This run uses the IHP SG13G2 PDK with a modified .lib file. The gates' delay, capacitance and power values were changed, so the results differ from those of the original IHP SG13G2. The other PDK files (.lef, .gds, wire RC) are unchanged.

### config.mk
export PLATFORM = ihp-sg13g2
export DESIGN_NAME = bounce_seq_ctrl
export DESIGN_NICKNAME = d
export VERILOG_FILES = /design/src/rtl/bounce_seq_ctrl.sv
export SDC_FILE = /design/constraint.sdc
export NUM_CORES = 1
export LEC_CHECK = 0
export ABC_AREA = 1
export BUFFER_PORTS_ARGS = -buffer_cell sg13g2_buf_2
export CAP_MARGIN = 20
export CELL_PAD_IN_SITES_DETAIL_PLACEMENT = 1
export CELL_PAD_IN_SITES_GLOBAL_PLACEMENT = 2
export CORE_MARGIN = 25
export CORE_UTILIZATION = 32
export CTS_CLUSTER_DIAMETER = 80
export DETAILED_ROUTE_END_ITERATION = 6
export HOLD_SLACK_MARGIN = 0.06
export LIB_FILES = /design/modified/sg13g2_stdcell_typ_1p20V_25C.lib
export PLACE_DENSITY = 0.83
export SKIP_LAST_GASP = 1
export SLEW_MARGIN = 20
export SYNTH_ARGS = -nofsm -noshare
export SYNTH_HDL_FRONTEND = slang
export SYNTH_SLANG_ARGS = --single-unit
### constraint.sdc
create_clock -name i_clk -period 1.2 [get_ports i_clk]
set_input_delay 0 -clock i_clk [delete_from_list [all_inputs] [get_ports i_clk]]
set_output_delay 0 -clock i_clk [all_outputs]
set_load 0.05 [all_outputs]
### src/rtl/bounce_seq_ctrl.sv
// bounce_seq_ctrl: command-driven sawtooth/bounce sequencer
// for a W-bit up/down counting datapath.
module bounce_seq_ctrl #(
  parameter int W = 4
) (
  input  logic         i_clk,
  input  logic         i_rst,
  input  logic         i_cmd_valid,
  input  logic [1:0]   i_cmd_op,
  input  logic [W-1:0] i_cmd_lo,
  input  logic [W-1:0] i_cmd_hi,
  input  logic [3:0]   i_cmd_rep,
  output logic [W-1:0] o_sa,
  output logic         o_busy,
  output logic         o_turn,
  output logic         o_done,
  output logic         o_err,
  output logic [3:0]   o_cyc
);

  typedef enum logic [2:0] {
    S_IDLE, S_UP, S_DOWN, S_HOLD_HI, S_HOLD_LO
  } state_t;

  localparam logic [1:0]   OP_STOP = 2'b00;
  localparam logic [1:0]   OP_DN   = 2'b10;
  localparam logic [1:0]   OP_BNC  = 2'b11;
  localparam logic [W-1:0] ONE     = W'(1);

  state_t       r_state;
  logic         r_bnc;
  logic [W-1:0] r_lo;
  logic [W-1:0] r_hi;
  logic [3:0]   r_rep;
  logic [W-1:0] r_sa;
  logic [3:0]   r_cyc;
  logic         r_busy;
  logic         r_turn;
  logic         r_done;
  logic         r_err;

  state_t       w_state_nxt;
  logic [W-1:0] w_sa_nxt;
  logic [3:0]   w_cyc_nxt;
  logic         w_busy_nxt;
  logic         w_turn_nxt;
  logic         w_done_nxt;
  logic         w_err_nxt;

  logic         w_stop;
  logic         w_run;
  logic         w_start;
  logic         w_rej;
  logic         w_at_hi;
  logic         w_at_lo;
  logic         w_turn;
  logic         w_period;
  logic         w_last;
  logic [4:0]   w_cyc_inc;
  logic [3:0]   w_cyc_sat;

  assign w_stop  = i_cmd_valid && (i_cmd_op == OP_STOP);
  assign w_run   = i_cmd_valid && (i_cmd_op != OP_STOP);
  assign w_start = w_run && (r_state == S_IDLE)
                && (i_cmd_lo < i_cmd_hi);
  assign w_rej   = w_run && !w_start;

  assign w_at_hi = (r_sa == r_hi);
  assign w_at_lo = (r_sa == r_lo);

  // Every turn happens at UP@hi or DOWN@lo; a period ends on
  // each wrap and on each bounce entry into HOLD_LO.
  assign w_turn   = ((r_state == S_UP) && w_at_hi)
                 || ((r_state == S_DOWN) && w_at_lo);
  assign w_period = ((r_state == S_UP) && w_at_hi && !r_bnc)
                 || ((r_state == S_DOWN) && w_at_lo);

  assign w_cyc_inc = {1'b0, r_cyc} + 5'd1;
  assign w_cyc_sat = (r_cyc == 4'hF) ? 4'hF : w_cyc_inc[3:0];
  assign w_last    = w_period && (r_rep != 4'd0)
                  && (w_cyc_inc == {1'b0, r_rep});

  always_ff @(posedge i_clk or posedge i_rst) begin
    if (i_rst) begin
      r_state <= S_IDLE;
      r_bnc   <= 1'b0;
      r_lo    <= '0;
      r_hi    <= '0;
      r_rep   <= '0;
      r_sa    <= '0;
      r_cyc   <= '0;
      r_busy  <= 1'b0;
      r_turn  <= 1'b0;
      r_done  <= 1'b0;
      r_err   <= 1'b0;
    end else begin
      r_state <= w_state_nxt;
      r_sa    <= w_sa_nxt;
      r_cyc   <= w_cyc_nxt;
      r_busy  <= w_busy_nxt;
      r_turn  <= w_turn_nxt;
      r_done  <= w_done_nxt;
      r_err   <= w_err_nxt;
      if (w_start) begin
        r_bnc <= (i_cmd_op == OP_BNC);
        r_lo  <= i_cmd_lo;
        r_hi  <= i_cmd_hi;
        r_rep <= i_cmd_rep;
      end
    end
  end

  always_comb begin
    w_state_nxt = r_state;
    if (w_stop) begin
      w_state_nxt = S_IDLE;
    end else if (w_start) begin
      w_state_nxt = (i_cmd_op == OP_DN) ? S_DOWN : S_UP;
    end else begin
      unique case (r_state)
        S_UP: begin
          if (w_at_hi)
            w_state_nxt = r_bnc ? S_HOLD_HI
                        : (w_last ? S_IDLE : S_UP);
        end
        S_DOWN: begin
          if (w_at_lo)
            w_state_nxt = w_last ? S_IDLE
                        : (r_bnc ? S_HOLD_LO : S_DOWN);
        end
        S_HOLD_HI: w_state_nxt = S_DOWN;
        S_HOLD_LO: w_state_nxt = S_UP;
        default:   w_state_nxt = S_IDLE;
      endcase
    end
  end

  always_comb begin
    w_sa_nxt   = r_sa;
    w_cyc_nxt  = r_cyc;
    w_busy_nxt = r_busy;
    w_turn_nxt = 1'b0;
    w_done_nxt = 1'b0;
    w_err_nxt  = w_rej;
    if (w_stop) begin
      w_busy_nxt = 1'b0;
    end else if (w_start) begin
      w_sa_nxt   = (i_cmd_op == OP_DN) ? i_cmd_hi : i_cmd_lo;
      w_cyc_nxt  = 4'd0;
      w_busy_nxt = 1'b1;
    end else begin
      unique case (r_state)
        S_UP:
          w_sa_nxt = w_at_hi ? (r_bnc ? r_sa : r_lo)
                   : r_sa + ONE;
        S_DOWN:
          w_sa_nxt = w_at_lo ? (r_bnc ? r_sa : r_hi)
                   : r_sa - ONE;
        S_HOLD_HI: w_sa_nxt = r_sa - ONE;
        S_HOLD_LO: w_sa_nxt = r_sa + ONE;
        default:   w_sa_nxt = r_sa;
      endcase
      w_turn_nxt = w_turn;
      if (w_period)
        w_cyc_nxt = w_cyc_sat;
      if (w_last) begin
        w_done_nxt = 1'b1;
        w_busy_nxt = 1'b0;
      end
    end
  end

  assign o_sa   = r_sa;
  assign o_busy = r_busy;
  assign o_turn = r_turn;
  assign o_done = r_done;
  assign o_err  = r_err;
  assign o_cyc  = r_cyc;

endmodule
### ihp-sg13g2_excerpts/config.mk
# Some lines of ihp-sg13g2/config.mk
# A value set with ?= is a default, which the design's own settings replace.
export DONT_USE_CELLS += \
sg13g2_lgcp_1 \
sg13g2_sighold \
sg13g2_slgcp_1 \
sg13g2_dfrbp_2
export CORE_MARGIN ?= 17.5
export PLACE_DENSITY ?= 0.65
export MIN_ROUTING_LAYER    ?= Metal2
export MAX_ROUTING_LAYER    ?= Metal5
### ihp-sg13g2_excerpts/tech.lef
# Some lines of ihp-sg13g2/lef/sg13g2_tech.lef
LAYER Metal1
  TYPE ROUTING ;
  DIRECTION HORIZONTAL ;
  PITCH 0.42 ;
  WIDTH 0.16 ;
END Metal1
LAYER Metal2
  TYPE ROUTING ;
  DIRECTION VERTICAL ;
  PITCH 0.48 ;
  WIDTH 0.20 ;
END Metal2
LAYER Metal3
  TYPE ROUTING ;
  DIRECTION HORIZONTAL ;
  PITCH 0.42 ;
  WIDTH 0.20 ;
END Metal3
LAYER Metal4
  TYPE ROUTING ;
  DIRECTION VERTICAL ;
  PITCH 0.48 ;
  WIDTH 0.20 ;
END Metal4
LAYER Metal5
  TYPE ROUTING ;
  DIRECTION HORIZONTAL ;
  PITCH 0.42 ;
  WIDTH 0.20 ;
END Metal5
# Some lines of ihp-sg13g2/lef/sg13g2_stdcell.lef
SITE CoreSite
  CLASS CORE ;
  SIZE 0.48 BY 3.78 ;
END CoreSite
### ihp-sg13g2_excerpts/setRC.tcl
# Some lines of ihp-sg13g2/setRC.tcl
# kohm/um and pF/um, for estimates until the routed wires are extracted.
set_layer_rc -layer Metal2 -resistance 2.53519E-03 -capacitance 1.69121E-04
set_layer_rc -layer Metal3 -resistance 1.54329E-03 -capacitance 1.82832E-04
set_layer_rc -layer Metal4 -resistance 6.31424E-04 -capacitance 1.66454E-04
set_layer_rc -layer Metal5 -resistance 6.84051E-04 -capacitance 8.57431E-05
set_wire_rc -signal -resistance 2.07259E-03 -capacitance 1.73072E-04
set_wire_rc -clock -resistance 2.48603E-03 -capacitance 1.44812E-04
### ihp-sg13g2_excerpts/modified/cells.lib
/* Modified .lib (not the original IHP SG13G2 values) */
/* An excerpt, not the whole library; the values are the modified ones that the flow read. Cells:
   for some kinds of gate, the type with the most instances after synthesis of the first run. Some
   cells of the worst setup path after synthesis of the first run are included. Delay tables are
   given for some arcs of that path, cut to the rows and columns near its slews and loads. Where
   several tables fit an arc's edges, the slowest sets its delay; tables that set no delay on this
   path are left out. The other tables are samples, cut to their first index points. Everything else
   is left out. */
/* /design/modified/sg13g2_stdcell_typ_1p20V_25C.lib (modified) */
library (sg13g2_stdcell_typ_1p20V_25C) {
  delay_model : table_lookup;
  capacitive_load_unit (1,pf);
  leakage_power_unit : "1pW";
  time_unit : "1ns";
  voltage_unit : "1V";
  nom_voltage : 1.2;
  power_lut_template (POWER_7x7ds1) {
    variable_1 : input_transition_time;
    variable_2 : total_output_net_capacitance;
  }
  lu_table_template (TIMING_DELAY_7x7ds1) {
    variable_1 : input_net_transition;
    variable_2 : total_output_net_capacitance;
  }
  power_lut_template (passive_POWER_7x1ds1) {
    variable_1 : input_transition_time;
  }
  cell (sg13g2_a21oi_1) {
    area : 9.072;
    cell_leakage_power : 74.41;
    pin (Y) {
      direction : "output";
      function : "!((A1*A2)+B1)";
      timing () {
        related_pin : "A1";
        timing_sense : negative_unate;
        timing_type : combinational;
        cell_rise (TIMING_DELAY_7x7ds1) {
          index_1 ("0.0186, 0.0966, 0.174");
          index_2 ("0.001, 0.0234, 0.039");
          values ( \
            "0.0445647, 0.169768, 0.255299", \
            "0.0690154, 0.200604, 0.286538", \
            "0.0823998, 0.226529, 0.313557" \
          );
        }
      }
      internal_power () {
        related_pin : "B1";
        rise_power (POWER_7x7ds1) {
          index_1 ("0.0186, 0.0966");
          index_2 ("0.001, 0.0234, 0.039");
          values ( \
            "0.00227092, 0.00272402, 0.00268222", \
            "0.00221073, 0.00247201, 0.00252065" \
          );
        }
      }
    }
    pin (A1) {
      direction : "input";
      capacitance : 0.00244128;
    }
    pin (A2) {
      direction : "input";
      capacitance : 0.00247009;
    }
    pin (B1) {
      direction : "input";
      capacitance : 0.00233141;
    }
  }
  cell (sg13g2_buf_4) {
    area : 14.5152;
    cell_leakage_power : 337.354;
    pin (X) {
      direction : "output";
      function : "A";
      timing () {
        related_pin : "A";
        timing_sense : positive_unate;
        timing_type : combinational;
        cell_rise (TIMING_DELAY_7x7ds1) {
          index_1 ("0.0186, 0.0966, 0.174");
          index_2 ("0.001, 0.0936");
          values ( \
            "0.11338, 0.234355", \
            "0.180099, 0.302966", \
            "0.22731, 0.354134" \
          );
        }
      }
    }
    pin (A) {
      direction : "input";
      capacitance : 0.00340598;
    }
  }
  cell (sg13g2_dfrbpq_1) {
    area : 48.9888;
    cell_leakage_power : 587.093;
    pin (Q) {
      direction : "output";
      function : "IQ";
      timing () {
        related_pin : "CLK";
        timing_sense : non_unate;
        timing_type : rising_edge;
        cell_rise (TIMING_DELAY_7x7ds1) {
          index_1 ("0.0186, 0.0966");
          index_2 ("0.0648, 0.108, 0.18");
          values ( \
            "0.454602, 0.615983, 0.884872", \
            "0.505772, 0.66726, 0.936321" \
          );
        }
      }
    }
    pin (CLK) {
      direction : "input";
      capacitance : 0.00232653;
      internal_power () {
        rise_power (passive_POWER_7x1ds1) {
          index_1 ("0.0186, 0.0966, 0.174");
          values ( \
            "0.0129248, 0.0124728, 0.0125037" \
          );
        }
      }
    }
    pin (D) {
      direction : "input";
      capacitance : 0.00119248;
    }
    pin (RESET_B) {
      direction : "input";
      capacitance : 0.00427279;
    }
    ff (IQ,IQN) {
      clear : "RESET_B'";
      clocked_on : "CLK";
      next_state : "D";
    }
  }
  cell (sg13g2_inv_1) {
    area : 5.4432;
    cell_leakage_power : 44.7323;
    pin (Y) {
      direction : "output";
      function : "!(A)";
      timing () {
        related_pin : "A";
        timing_sense : negative_unate;
        timing_type : combinational;
        cell_rise (TIMING_DELAY_7x7ds1) {
          index_1 ("0.0186, 0.0966, 0.174");
          index_2 ("0.001, 0.0234, 0.039");
          values ( \
            "0.0294075, 0.121403, 0.183236", \
            "0.0569618, 0.182152, 0.246449", \
            "0.0707268, 0.230273, 0.302069" \
          );
        }
      }
    }
    pin (A) {
      direction : "input";
      capacitance : 0.0026954;
    }
  }
  cell (sg13g2_mux2_1) {
    area : 18.144;
    cell_leakage_power : 155.194;
    pin (X) {
      direction : "output";
      function : "(!S*A0)+(S*A1)";
      timing () {
        related_pin : "A0";
        timing_sense : positive_unate;
        timing_type : combinational;
        cell_rise (TIMING_DELAY_7x7ds1) {
          index_1 ("0.0186, 0.0966, 0.174");
          index_2 ("0.001, 0.0234");
          values ( \
            "0.093315, 0.176728", \
            "0.135262, 0.219067", \
            "0.163806, 0.248666" \
          );
        }
      }
    }
    pin (A0) {
      direction : "input";
      capacitance : 0.00208541;
    }
    pin (A1) {
      direction : "input";
      capacitance : 0.00216346;
    }
    pin (S) {
      direction : "input";
      capacitance : 0.00378773;
    }
  }
  cell (sg13g2_nand2_1) {
    area : 7.2576;
    cell_leakage_power : 102.369;
    pin (Y) {
      direction : "output";
      function : "!(A*B)";
      internal_power () {
        related_pin : "B";
        rise_power (POWER_7x7ds1) {
          index_1 ("0.0186, 0.0966");
          index_2 ("0.001, 0.0234, 0.039");
          values ( \
            "0.00174552, 0.00187754, 0.00185545", \
            "0.00160901, 0.00175573, 0.00176038" \
          );
        }
      }
    }
    pin (A) {
      direction : "input";
      capacitance : 0.00216445;
    }
    pin (B) {
      direction : "input";
      capacitance : 0.00223359;
    }
  }
  cell (sg13g2_nand3_1) {
    area : 9.072;
    pin (Y) {
      direction : "output";
      function : "!(A*B*C)";
      timing () {
        related_pin : "A";
        timing_sense : negative_unate;
        timing_type : combinational;
        cell_rise (TIMING_DELAY_7x7ds1) {
          index_1 ("0.0186, 0.0966");
          index_2 ("0.001, 0.0234, 0.039");
          values ( \
            "0.0238253, 0.0831301, 0.123342", \
            "0.0458436, 0.123102, 0.164607" \
          );
        }
      }
    }
    pin (A) {
      direction : "input";
      capacitance : 0.00215983;
    }
    pin (B) {
      direction : "input";
      capacitance : 0.00225712;
    }
    pin (C) {
      direction : "input";
      capacitance : 0.00223438;
    }
  }
  cell (sg13g2_nor2_1) {
    area : 7.2576;
    cell_leakage_power : 94.5328;
    pin (Y) {
      direction : "output";
      function : "!(A+B)";
      timing () {
        related_pin : "A";
        timing_sense : negative_unate;
        timing_type : combinational;
        cell_fall (TIMING_DELAY_7x7ds1) {
          index_1 ("0.0186, 0.0966, 0.174");
          index_2 ("0.001, 0.0234, 0.039");
          values ( \
            "0.025147, 0.0766595, 0.111257", \
            "0.0514367, 0.123247, 0.160424", \
            "0.0665129, 0.158645, 0.202051" \
          );
        }
      }
    }
    pin (A) {
      direction : "input";
      capacitance : 0.00252376;
    }
    pin (B) {
      direction : "input";
      capacitance : 0.00242282;
    }
  }
  cell (sg13g2_o21ai_1) {
    area : 9.072;
    cell_leakage_power : 124.107;
    pin (Y) {
      direction : "output";
      function : "!((A1+A2)*B1)";
      timing () {
        related_pin : "A2";
        timing_sense : negative_unate;
        timing_type : combinational;
        cell_rise (TIMING_DELAY_7x7ds1) {
          index_1 ("0.0186, 0.0966");
          index_2 ("0.001, 0.0234");
          values ( \
            "0.0590686, 0.218528", \
            "0.0887764, 0.254512" \
          );
        }
      }
    }
    pin (A1) {
      direction : "input";
      capacitance : 0.00313554;
    }
    pin (A2) {
      direction : "input";
      capacitance : 0.00310676;
    }
    pin (B1) {
      direction : "input";
      capacitance : 0.00298496;
    }
  }
  cell (sg13g2_xor2_1) {
    area : 14.5152;
    cell_leakage_power : 184.817;
    pin (X) {
      direction : "output";
      function : "(A^B)";
      timing () {
        related_pin : "B";
        timing_sense : positive_unate;
        timing_type : combinational;
        when : "!A";
        cell_rise (TIMING_DELAY_7x7ds1) {
          index_1 ("0.3294, 0.6408, 1.263");
          index_2 ("0.001, 0.0234");
          values ( \
            "0.173205, 0.316057", \
            "0.221414, 0.36709", \
            "0.286376, 0.439357" \
          );
        }
      }
    }
    pin (A) {
      direction : "input";
      capacitance : 0.0042515;
    }
    pin (B) {
      direction : "input";
      capacitance : 0.00380035;
    }
  }
}
The following results are with the modified .lib, not the original.
* Cells and area after synthesis of the first run, for the excerpt's cell types *
cells by type
  cell              count  total area (sq um)
  nand2_1           54     391.9
  dfrbpq_1          28     1371.7
  a21oi_1           22     199.6
  nor2_1            22     159.7
  o21ai_1           20     181.4
  inv_1             19     103.4
  nand3_1           17     154.2
  xor2_1            8      116.1
  mux2_1            3      54.4
  buf_4             3      43.5
  other types (14)  46     488.0
  all cells         242    3264.0

* Cell delays on the worst setup path before layout of the first run *
Ideal clock, no wire load.

start of the path
  path kind = flip-flop to flip-flop
  clock arrival at the launching flip-flop = 0.0000 ns

arc by arc
  cell      arc     transitions  input slew (ns)  load capacitance (pF)  cell delay (ns)  arrival at the output (ns)
  dfrbpq_1  CLK->Q  rise->rise   0.0000           0.0693                 0.4592           0.4592
  xor2_1    B->X    rise->rise   0.3876           0.0025                 0.1918           0.6511
  nor2_1    A->Y    rise->fall   0.0867           0.0043                 0.0582           0.7093
  nand3_1   A->Y    fall->rise   0.0373           0.0036                 0.0364           0.7456
  buf_4     A->X    rise->rise   0.0350           0.0171                 0.1485           0.8941
  o21ai_1   B1->Y   rise->fall   0.0560           0.0093                 0.0799           0.9740
  o21ai_1   A2->Y   fall->rise   0.0789           0.0121                 0.1632           1.1372
  nand2_1   A->Y    rise->fall   0.1597           0.0029                 0.0693           1.2066
  o21ai_1   B1->Y   fall->rise   0.0670           0.0012                 0.0421           1.2487

at the end point
  arrival time = 1.2487 ns
  required time = 1.0270 ns
  slack = -0.2217 ns

The following results are with the modified .lib, not the original.
==> results.py, run 1 <==
metrics = {
    "yosys": {
        "syn_inst": 242,
        "ys_warn_count": 1,
        "synth_top_cells_by_area": "dfrbpq_1 42%, nand2_1 12%, a21oi_1 6.1%, o21ai_1 5.6%, nor2_1 4.9%",
        "synth_comb_area_leader": "simple AND/OR/NAND/NOR gates",
        "syn-cell-area_sq_um": 3260,
        "avgSynthCellArea_sq_um": 13.5,
        "synth_cell_types": 24,
        "synthMuxAreaShare_pct": 1.67,
        "synth_common_cells": "54 x nand2_1, 28 x dfrbpq_1, 22 x a21oi_1, 22 x nor2_1, 20 x o21ai_1",
        "synth_compound_gate_area_share_pct": 12.7,
        "syn-num-nets": 259,
        "yosys_most_used_dff": "dfrbpq_1",
        "synth_xor_xnor_area_share_pct": 5.34,
        "yosys.area.top_type": "dfrbpq_1",
        "yosysSeqAreaShare_pct": 42.0,
        "post-synth-top-count-cell": "nand2_1",
        "synth_seq_cells": 28,
        "synth_top_area_share_pct": 42.0,
        "synth_simple_gate_area_share_pct": 31.2,
    },
    "drt": {
        "drt_pass1_iterations": 4,
        "drt_iter0_drc": 106,
        "wl_per_cell_microns": 24.0,
        "ant_nets": 0,
        "via_per_inst": 5.33,
        "route.metal3.wl_microns": 3000,
        "routed_wl_microns": 8430,
        "highest_layer": "Metal4",
        "drc": 0,
        "wl_metal4_microns": 209,
        "vias": 1871,
        "metal2_length_microns": 5220,
    },
    "sta": {
        "fin_tns_setup_ns": -2.49,
        "min_period_ns": 1.40,
        "rsz0062_at_grt": "yes",
        "fmax_ghz": 0.716,
        "worst_pin_slew_ns": 0.318,
        "hold_violations": 0,
        "worst_slack_ns": -0.196,
        "maxSlewHeadroom_pct": 87.3,
        "drv_fanout": 0,
        "skew_ns": 0.00240,
        "whs_ns": 0.0898,
        "slew_viol_final": 0,
        "period_share_pct": 116,
        "setup_viol_count_final": 24,
    },
    "status": {
        "outcome": "complete, but fails checks",
        "violations": "negative setup slack",
    },
    "clock_tree": {
        "cts_buffers": 5,
        "clock_latency_ns": 0.34,
        "root_buffer": "buf_4",
        "clkTransAtPathRegs_ns": 0.08,
        "clock_sinks": 28,
        "cts_tree": "done",
        "cts_max_level": 2,
        "clockBufferDepth": 2,
    },
    "final_layout": {
        "stdcell_count": 351,
        "fill_cells": 729,
        "area_delta_synth_final_pct": 44.4,
        "register_area_sq_um": 1390,
        "drive_gt1_share_pct": 28.2,
        "fin_util_pct": 47.8,
        "multi_input_area_sq_um": 1770,
        "nNetsFinal": 367,
        "antenna_cells": 0,
    },
    "floorplan": {
        "io-pin-count": 29,
        "die_h_microns": 151,
        "die_x_microns": 151,
        "start_util_pct": 33.1,
        "coreArea_sq_um": 9860,
        "rows": 26,
        "die_area_sq_um": 22800,
        "tap_cells": 0,
    },
    "placement": {
        "pre_cts_ws_ns": -0.144,
        "portBuffers": 28,
        "dp.cells": 311,
        "dpl.hpwl_microns": 6100,
        "place.gp.congestion": 0.458,
    },
    "job": {
        "cap_violations": 0,
    },
    "power": {
        "power_density_nw_per_um2": 1040,
        "p_leak_nw": 329,
        "p_int_mw": 3.42,
        "p_comb_share_pct": 46.3,
        "clkPwrFrac_pct": 8.3,
        "p_sw_mw": 1.47,
        "swShare_pct": 30.1,
        "power_frac_seq_pct": 45.5,
        "max-vdd-ir-drop_mv": 7.65,
    },
    "global_routing": {
        "grt_pass1_vias": 1997,
        "grt_overflow_total": 0,
        "grt_usage_pct": 5.17,
        "antenna_found_initial": 0,
        "grt_first_pass_wirelength_microns": 13000,
        "grt_max_degree": 9,
    },
    "setup_path": {
        "worstPathRequired_ns": 1.38,
        "arrival_ns": 1.57,
        "worstSetupPathType": "reg -> reg",
        "cp-end-kind": "flop",
        "path_max_fanout": 5,
        "critPathLaunchType": "flop",
    },
    "hold_path": {
        "hp-class": "in -> reg",
    },
}
==> sequential cells by signal, indices dropped and copies added, names as in the netlist, 3 cells and up <==
register	flops
o_cyc	4
r_lo	4
r_hi	4
r_rep	4
o_sa	4
r_state	3
==> worst max-delay path: stages (launching register included) <==
cell,delay (ns)
dfrbpq_2,0.32
inv_4,0.05
nand2_2,0.03
nand2_2,0.04
nor2_2,0.06
nand3_1,0.18
buf_8,0.22
nor2b_1,0.09
a21oi_2,0.05
o21ai_1,0.07
nand2_1,0.06
a22oi_1,0.06
==> layout by cell type, fill, tap and decap left out <==
| master | netlist | layout |
|---|---|---|
| nor3_2 | 1 | 2 |
| a21o_1 | 1 | 1 |
| nor2b_1 | 8 | 6 |
| nand2_1 | 54 | 49 |
| inv_2 | 5 | 2 |
| nor2_1 | 22 | 15 |
| inv_1 | 19 | 18 |
| buf_4 | 3 | 7 |
| buf_2 | 0 | 26 |
| nand3_1 | 17 | 17 |
| buf_1 | 0 | 48 |
| a22oi_1 | 2 | 2 |
| nand3b_1 | 1 | 1 |
| inv_4 | 2 | 6 |
| nand2b_1 | 6 | 6 |
| a21oi_2 | 0 | 8 |
| nor3_1 | 3 | 2 |
| buf_16 | 0 | 4 |
| dlygate4sd3_1 | 0 | 21 |
| buf_8 | 1 | 7 |
| dfrbpq_1 | 28 | 16 |
| nand4_1 | 1 | 1 |
| nor2b_2 | 0 | 2 |
| nand2_2 | 6 | 11 |
| xnor2_1 | 4 | 4 |
| a21oi_1 | 22 | 14 |
| o21ai_1 | 20 | 20 |
| xor2_1 | 8 | 8 |
| nor2_2 | 5 | 12 |
| dfrbpq_2 | 0 | 12 |
| mux2_1 | 3 | 3 |
==> power groups by stage <==
| stage | Combinational [mW] | Clock [mW] | Sequential [mW] |
|---|---|---|---|
| floorplan | 0.972 | 0 | 2.41 |
| CTS | 2.01 | 0.408 | 2.22 |
| finish | 2.26 | 0.405 | 2.23 |
| global placement | 1.72 | 0 | 2.24 |
| detailed placement | 1.75 | 0 | 2.25 |
| global route | 2.51 | 0.450 | 2.26 |
==> path summary, 6_finish.rpt <==
path | start | endpoint | slack [ns] | cells after the start
setup / recovery | o_sa[0] | o_sa[1] | -0.20 | 11
hold / removal | i_cmd_valid | o_cyc[2] | 0.09 | 5
setup reg to reg | o_sa[0] | o_sa[1] | -0.20 | 11
hold reg to reg | o_busy | o_busy | 0.39 | 2
max in group asynchronous | i_rst | o_cyc[2] | 0.58 | 3
min in group asynchronous | i_rst | r_lo[2] | 0.16 | 2
==> through the flow <==
step	total power, mW	cell area, sq um
3_5_place_dp	4.00	3800
6_report	4.89	4710
4_1_cts	4.64	4500
2_1_floorplan	3.38	3280
3_3_place_gp	3.96	3800
5_1_grt	5.21	4710
==> kinds of logic (layout without fill, tap and decap cells) <==
group	count (synthesis)	after routing
and+or+nand+nor	124	124
AOI/OAI and AO/OA	45	45
buffers and inverters	30	139
DFF	28	28
xor gates and xnor gates	12	12
muxes	3	3
==> final cells by class <==
class | instances | area share [%]
flip-flops and latches | 28 | 29.6
multi-input cells | 184 | 37.5
repair buffers | 105 | 27.2
clock buffers | 8 | 2.00
inverters | 26 | 3.77
==> layer usage <==
metal   GRT usage [%]  vias to the layer above
Metal1              -                     1019
Metal2           14.7                      823
Metal3           6.92                       29
Metal4              0                        0
Metal5              0                        -
==> what timing repair did <==
action	in CTS	in global routing
endpoints found under the hold margin	19	0
setup endpoints to repair	26	31
setup buffers	12	4
pin swaps	10	7
hold buffers	21	0
gates resized for setup	31	28
Power figures use the tool's default switching activity.
==> run 2, diff against run 1 <==
RECOVER_POWER = 25   (was default)
The following results are with the modified .lib, not the original.
==> run 2 against run 1 <==
The run still ends with negative setup slack unresolved. Critical path type unchanged. Sequential power about the same. Flip-flop and latch count is the same. Setup slack lost 0.0030 ns. Global-route usage unchanged. Largest cell class unchanged.
==> results.py, run 2 (synthesis results as in run 1) <==
metrics = {
    "floorplan": {
        "tap_cells": 0,
        "coreArea_sq_um": 9860,
        "die_area_sq_um": 22800,
        "start_util_pct": 33.1,
        "die_x_microns": 151,
        "io-pin-count": 29,
        "rows": 26,
        "die_h_microns": 151,
    },
    "setup_path": {
        "worstPathRequired_ns": 1.38,
        "regToRegEndpoint": "o_sa[1]",
        "path_max_fanout": 5,
        "arrival_ns": 1.58,
        "reg2reg_depth": 11,
        "critPathLaunchType": "flop",
        "startpoint": "o_sa[0]",
        "reg2reg_setup_slack_ns": -0.20,
        "cp-end-kind": "flop",
        "crit-reg2reg-launch": "o_sa[0]",
        "worstSetupPathType": "reg -> reg",
    },
    "drt": {
        "via_per_inst": 5.35,
        "vias": 1879,
        "wl_metal4_microns": 210,
        "ant_nets": 0,
        "routed_wl_microns": 8440,
        "drt_pass1_iterations": 4,
        "drc": 0,
        "route.metal3.wl_microns": 3020,
        "metal2_length_microns": 5210,
        "wl_per_cell_microns": 24.0,
        "drt_iter0_drc": 105,
    },
    "sta": {
        "rsz0062_at_grt": "yes",
        "skew_ns": 0.00278,
        "maxSlewHeadroom_pct": 87.3,
        "hold_violations": 0,
        "worst_pin_slew_ns": 0.318,
        "min_period_ns": 1.40,
        "setup_viol_count_final": 24,
        "whs_ns": 0.0861,
        "drv_fanout": 0,
        "period_share_pct": 117,
        "fmax_ghz": 0.715,
        "slew_viol_final": 0,
        "worst_slack_ns": -0.199,
    },
    "hold_path": {
        "hp-class": "in -> reg",
        "hold_start": "i_cmd_valid",
        "hold_depth": 5,
        "hold-path-endpoint": "o_cyc[2]",
    },
    "power": {
        "p_total_mw": 4.90,
        "power_density_nw_per_um2": 1040,
        "max-vdd-ir-drop_mv": 7.67,
        "p_leak_nw": 329,
    },
    "final_layout": {
        "area_delta_synth_final_pct": 44.3,
        "layout_common_cells": "49 x nand2_1, 49 x buf_1, 25 x buf_2, 21 x dlygate4sd3_1, 20 x o21ai_1",
        "nNetsFinal": 367,
        "antenna_cells": 0,
        "drive_gt1_share_pct": 27.9,
        "fin_util_pct": 47.8,
    },
    "global_routing": {
        "grt_first_pass_wirelength_microns": 13000,
        "grt_max_degree": 9,
        "grt_usage_pct": 5.17,
        "grt_overflow_total": 0,
        "grt_pass1_vias": 1997,
        "antenna_found_initial": 0,
    },
    "placement": {
        "place.gp.congestion": 0.458,
        "portBuffers": 28,
        "dpl.hpwl_microns": 6100,
    },
    "clock_tree": {
        "cts_max_level": 2,
        "clockBufferDepth": 2,
        "clkTransAtPathRegs_ns": 0.08,
        "root_buffer": "buf_4",
        "clock_latency_ns": 0.34,
        "clock_sinks": 28,
        "cts_tree": "done",
        "cts_buffers": 5,
    },
    "status": {
        "outcome": "complete, but fails checks",
        "violations": "negative setup slack",
    },
    "job": {
        "cap_violations": 0,
    },
}
## run 2: metrics by stage
step / std cells / setup WS, ns / instance area, sq um / TNS (ns)
2_1_floorplan: 242 / -0.0663 / 3280 / -0.429
3_3_place_gp: 311 / -0.124 / 3800 / -1.06
3_5_place_dp: 311 / -0.144 / 3800 / -2.33
4_1_cts: 352 / -0.139 / 4500 / -1.76
5_1_grt: 351 / -0.289 / 4710 / -5.12
6_report: 351 / -0.199 / 4710 / -2.36
## run 2: worst max-delay path by stage
stage | endpoint | slack, ns | cells past startpoint
final | o_sa[1] | -0.20 | 11
after global routing | o_cyc[3] | -0.29 | 8
after CTS | o_sa[1] | -0.14 | 9
after detailed placement | o_cyc[3] | -0.14 | 8
after global placement | o_sa[1] | -0.12 | 11
after floorplan | o_cyc[3] | -0.07 | 8
## run 2: per-layer routing
layer | part of all wire (%) | vias to the layer above | track usage (%)
Metal5 | 0 | - | 0
Metal1 | - | 1020 | -
Metal2 | 62 | 833 | 14.7
Metal4 | 2.5 | 0 | 0
Metal3 | 36 | 26 | 6.92
## run 2: final cells by class
type	instances	area [sq um]
clock buffer	8	94.3
fill	729	5150
inverter	26	178
multi-input combinational	184	1770
sequential	28	1390
timing repair buffer	105	1280
## run 2: what timing repair did
action                                  4_1_cts  5_1_grt
hold buffers                                 21        0
endpoints found under the setup margin       26       31
gates resized for setup                      31       28
endpoints found under the hold margin        19        0
pin swaps                                    10        7
setup buffers                                12        4
## run 2: power by group
group / switching, mW / total [mW] / internal (mW)
Clock: 0.189 / 0.407 / 0.217
Combinational: 1.12 / 2.27 / 1.15
Sequential: 0.171 / 2.23 / 2.06
Total: 1.48 / 4.90 / 3.42
## run 2: critical path, stage by stage, from the launching register on
cell and delay (ns):
dfrbpq_2 0.32, inv_4 0.05, nand2_2 0.03, nand2_2 0.04, nor2_2 0.06, nand3_1 0.18, buf_8 0.22, nor2b_1 0.09
a21oi_2 0.05, o21ai_1 0.07, nand2_1 0.06, a22oi_1 0.06
==> run 3, diff against run 2 <==
CORE_UTILIZATION = 39   (was 32)
PLACE_DENSITY = 0.94   (was 0.83)
clock period = 1.7 ns   (was 1.2 ns; I/O delays follow)
The following results are with the modified .lib, not the original.
==> run 3 against run 2 <==
The flow now finishes without violations. Non-clock buffer count down 51. Design area down 18%. Combinational power down 51%. Die area down 12%. Clock power down 37%. Sequential share of layout area up 6.0 points. Setup slack better by 0.35 ns. Sequential power down 29%. First-iteration DRC count down 15%. Flip-flop and latch count unchanged. Register-to-register slack better by 0.45 ns. Cell count down 15%. Critical endpoint is now o_sa[2]. Largest power group is now registers. Highest routed layer unchanged.
==> results.py, run 3 (synthesis results as in run 1) <==
metrics = {
    "hold_path": {
        "hp-class": "in -> async",
    },
    "sta": {
        "period_share_pct": 91.1,
        "setup_viol_count_final": 0,
        "rsz0062_at_grt": "no",
        "drv_fanout": 0,
        "whs_ns": 0.161,
        "worst_slack_ns": 0.152,
        "slew_viol_final": 0,
        "fin_tns_setup_ns": 0,
        "fmax_ghz": 0.646,
        "min_period_ns": 1.55,
        "hold_violations": 0,
        "maxSlewHeadroom_pct": 86.6,
        "worst_pin_slew_ns": 0.336,
        "skew_ns": 0.00550,
    },
    "setup_path": {
        "worstSetupPathType": "in -> reg",
        "cp-end-kind": "flop",
        "slowest_delay_ns": 0.57,
        "arrival_ns": 1.73,
        "worstPathRequired_ns": 1.88,
        "regToRegEndpoint": "o_cyc[2]",
        "crit-reg2reg-launch": "o_sa[2]",
        "critPathLaunchType": "input pin",
        "crit_path_cell_trace": "dlygate4sd3_1 > buf_2 > inv_1 > nand2_1 > o21ai_1 > nand3_1 > nand2_1 > nand2_2 > buf_1 > buf_2 > nand2_1 > a21oi_1",
        "cpMostUsedCell": "nand2_1",
        "reg2reg_depth": 8,
        "crit_slowest_cell": "dlygate4sd3_1",
        "path_max_fanout": 8,
        "reg2reg_setup_slack_ns": 0.25,
    },
    "global_routing": {
        "grt_first_pass_wirelength_microns": 12200,
        "grt_usage_pct": 5.41,
        "grt_overflow_total": 0,
        "antenna_found_initial": 0,
        "grt_max_degree": 9,
        "grt_pass1_vias": 1896,
    },
    "placement": {
        "portBuffers": 28,
        "place_area_sq_um": 3520,
        "dpl.hpwl_microns": 5990,
        "pre_cts_ws_ns": 0.215,
        "dp.cells": 276,
        "place.gp.congestion": 0.473,
    },
    "final_layout": {
        "nNetsFinal": 316,
        "layout_common_cells": "54 x nand2_1, 29 x buf_2, 28 x dfrbpq_1, 22 x nor2_1, 22 x a21oi_1",
        "antenna_cells": 0,
        "stdcell_count": 297,
        "area_delta_synth_final_pct": 18.2,
        "fin_util_pct": 48.9,
        "design_area_sq_um": 3860,
        "final_common_cell": "nand2_1",
        "drive_gt1_share_pct": 17.8,
    },
    "clock_tree": {
        "clockBufferDepth": 2,
        "clkTransAtPathRegs_ns": 0.08,
        "cts_buffers": 5,
        "cts_tree": "done",
        "clock_latency_ns": 0.33,
        "root_buffer": "buf_4",
        "cts_max_level": 2,
        "clock_sinks": 28,
    },
    "floorplan": {
        "tap_cells": 0,
        "die_h_microns": 141,
        "die_area_sq_um": 20000,
        "io-pin-count": 29,
        "rows": 23,
        "coreArea_sq_um": 7890,
        "die_x_microns": 141,
        "start_util_pct": 41.4,
    },
    "power": {
        "p_total_mw": 2.96,
        "max-vdd-ir-drop_mv": 5.07,
        "p_leak_nw": 249,
        "power_density_nw_per_um2": 766,
    },
    "status": {
        "outcome": "finished, final reports clean",
    },
    "drt": {
        "drt_pass1_iterations": 4,
        "drt_iter0_drc": 89,
        "routed_wl_microns": 7510,
        "wl_per_cell_microns": 25.3,
        "ant_nets": 0,
        "drc": 0,
        "via_per_inst": 5.81,
        "vias": 1726,
    },
    "job": {
        "cap_violations": 0,
    },
}
[run 3: cell count changes in the layout (fill, tap and decap cells not counted), sizes merged]
cell / previous run / this run
buf: 92 / 43
dlygate4sd3: 21 / 16
[run 3: area by class of cell]
cell class / count / area, sq um
multi-input cells: 184 / 1660
inverters: 26 / 161
fillers: 599 / 4030
clock buffers: 5 / 72.6
repair buffers: 54 / 590
flip-flops and latches: 28 / 1370
[run 3: where the power goes]
part | switching [mW] | internal (mW)
Sequential | 0.158 | 1.43
Combinational | 0.636 | 0.475
Clock | 0.127 | 0.130
Total | 0.922 | 2.04
[run 3: worst max-delay path by stage]
stage                     endpoint  slack [ns]  cells past startpoint         from
after floorplan           o_cyc[0]        0.28                      8      o_sa[1]
after global placement     r_hi[0]        0.28                      7   r_state[1]
after detailed placement   r_hi[0]        0.22                      7   r_state[1]
after CTS                  r_hi[0]        0.09                     11  i_cmd_lo[1]
after global routing       o_sa[2]        0.01                     11  i_cmd_hi[0]
final                      o_sa[2]        0.15                     12  i_cmd_lo[1]
[run 3: repair_timing]
action,in CTS,in global routing
setup buffers,0,0
resized for setup,0,1
endpoints found under the hold margin,20,0
endpoints found under the setup margin,0,5
hold buffers,16,0
[run 3: critical path: cells and delay by family]
| family | cells | cell delay, ns |
|---|---|---|
| compound gates | 2 | 0.11 |
| buf+inv | 5 | 1.26 |
| simple gates | 5 | 0.37 |
[run 3: routing by layer]
layer	routed length (microns)	global-route usage (%)	up-vias	share of wire, %
Metal1	-	-	917	-
Metal3	2970	7.69	14	40
Metal2	4490	14.8	795	60
Metal4	54	0	0	0.72
Metal5	0	0	-	0
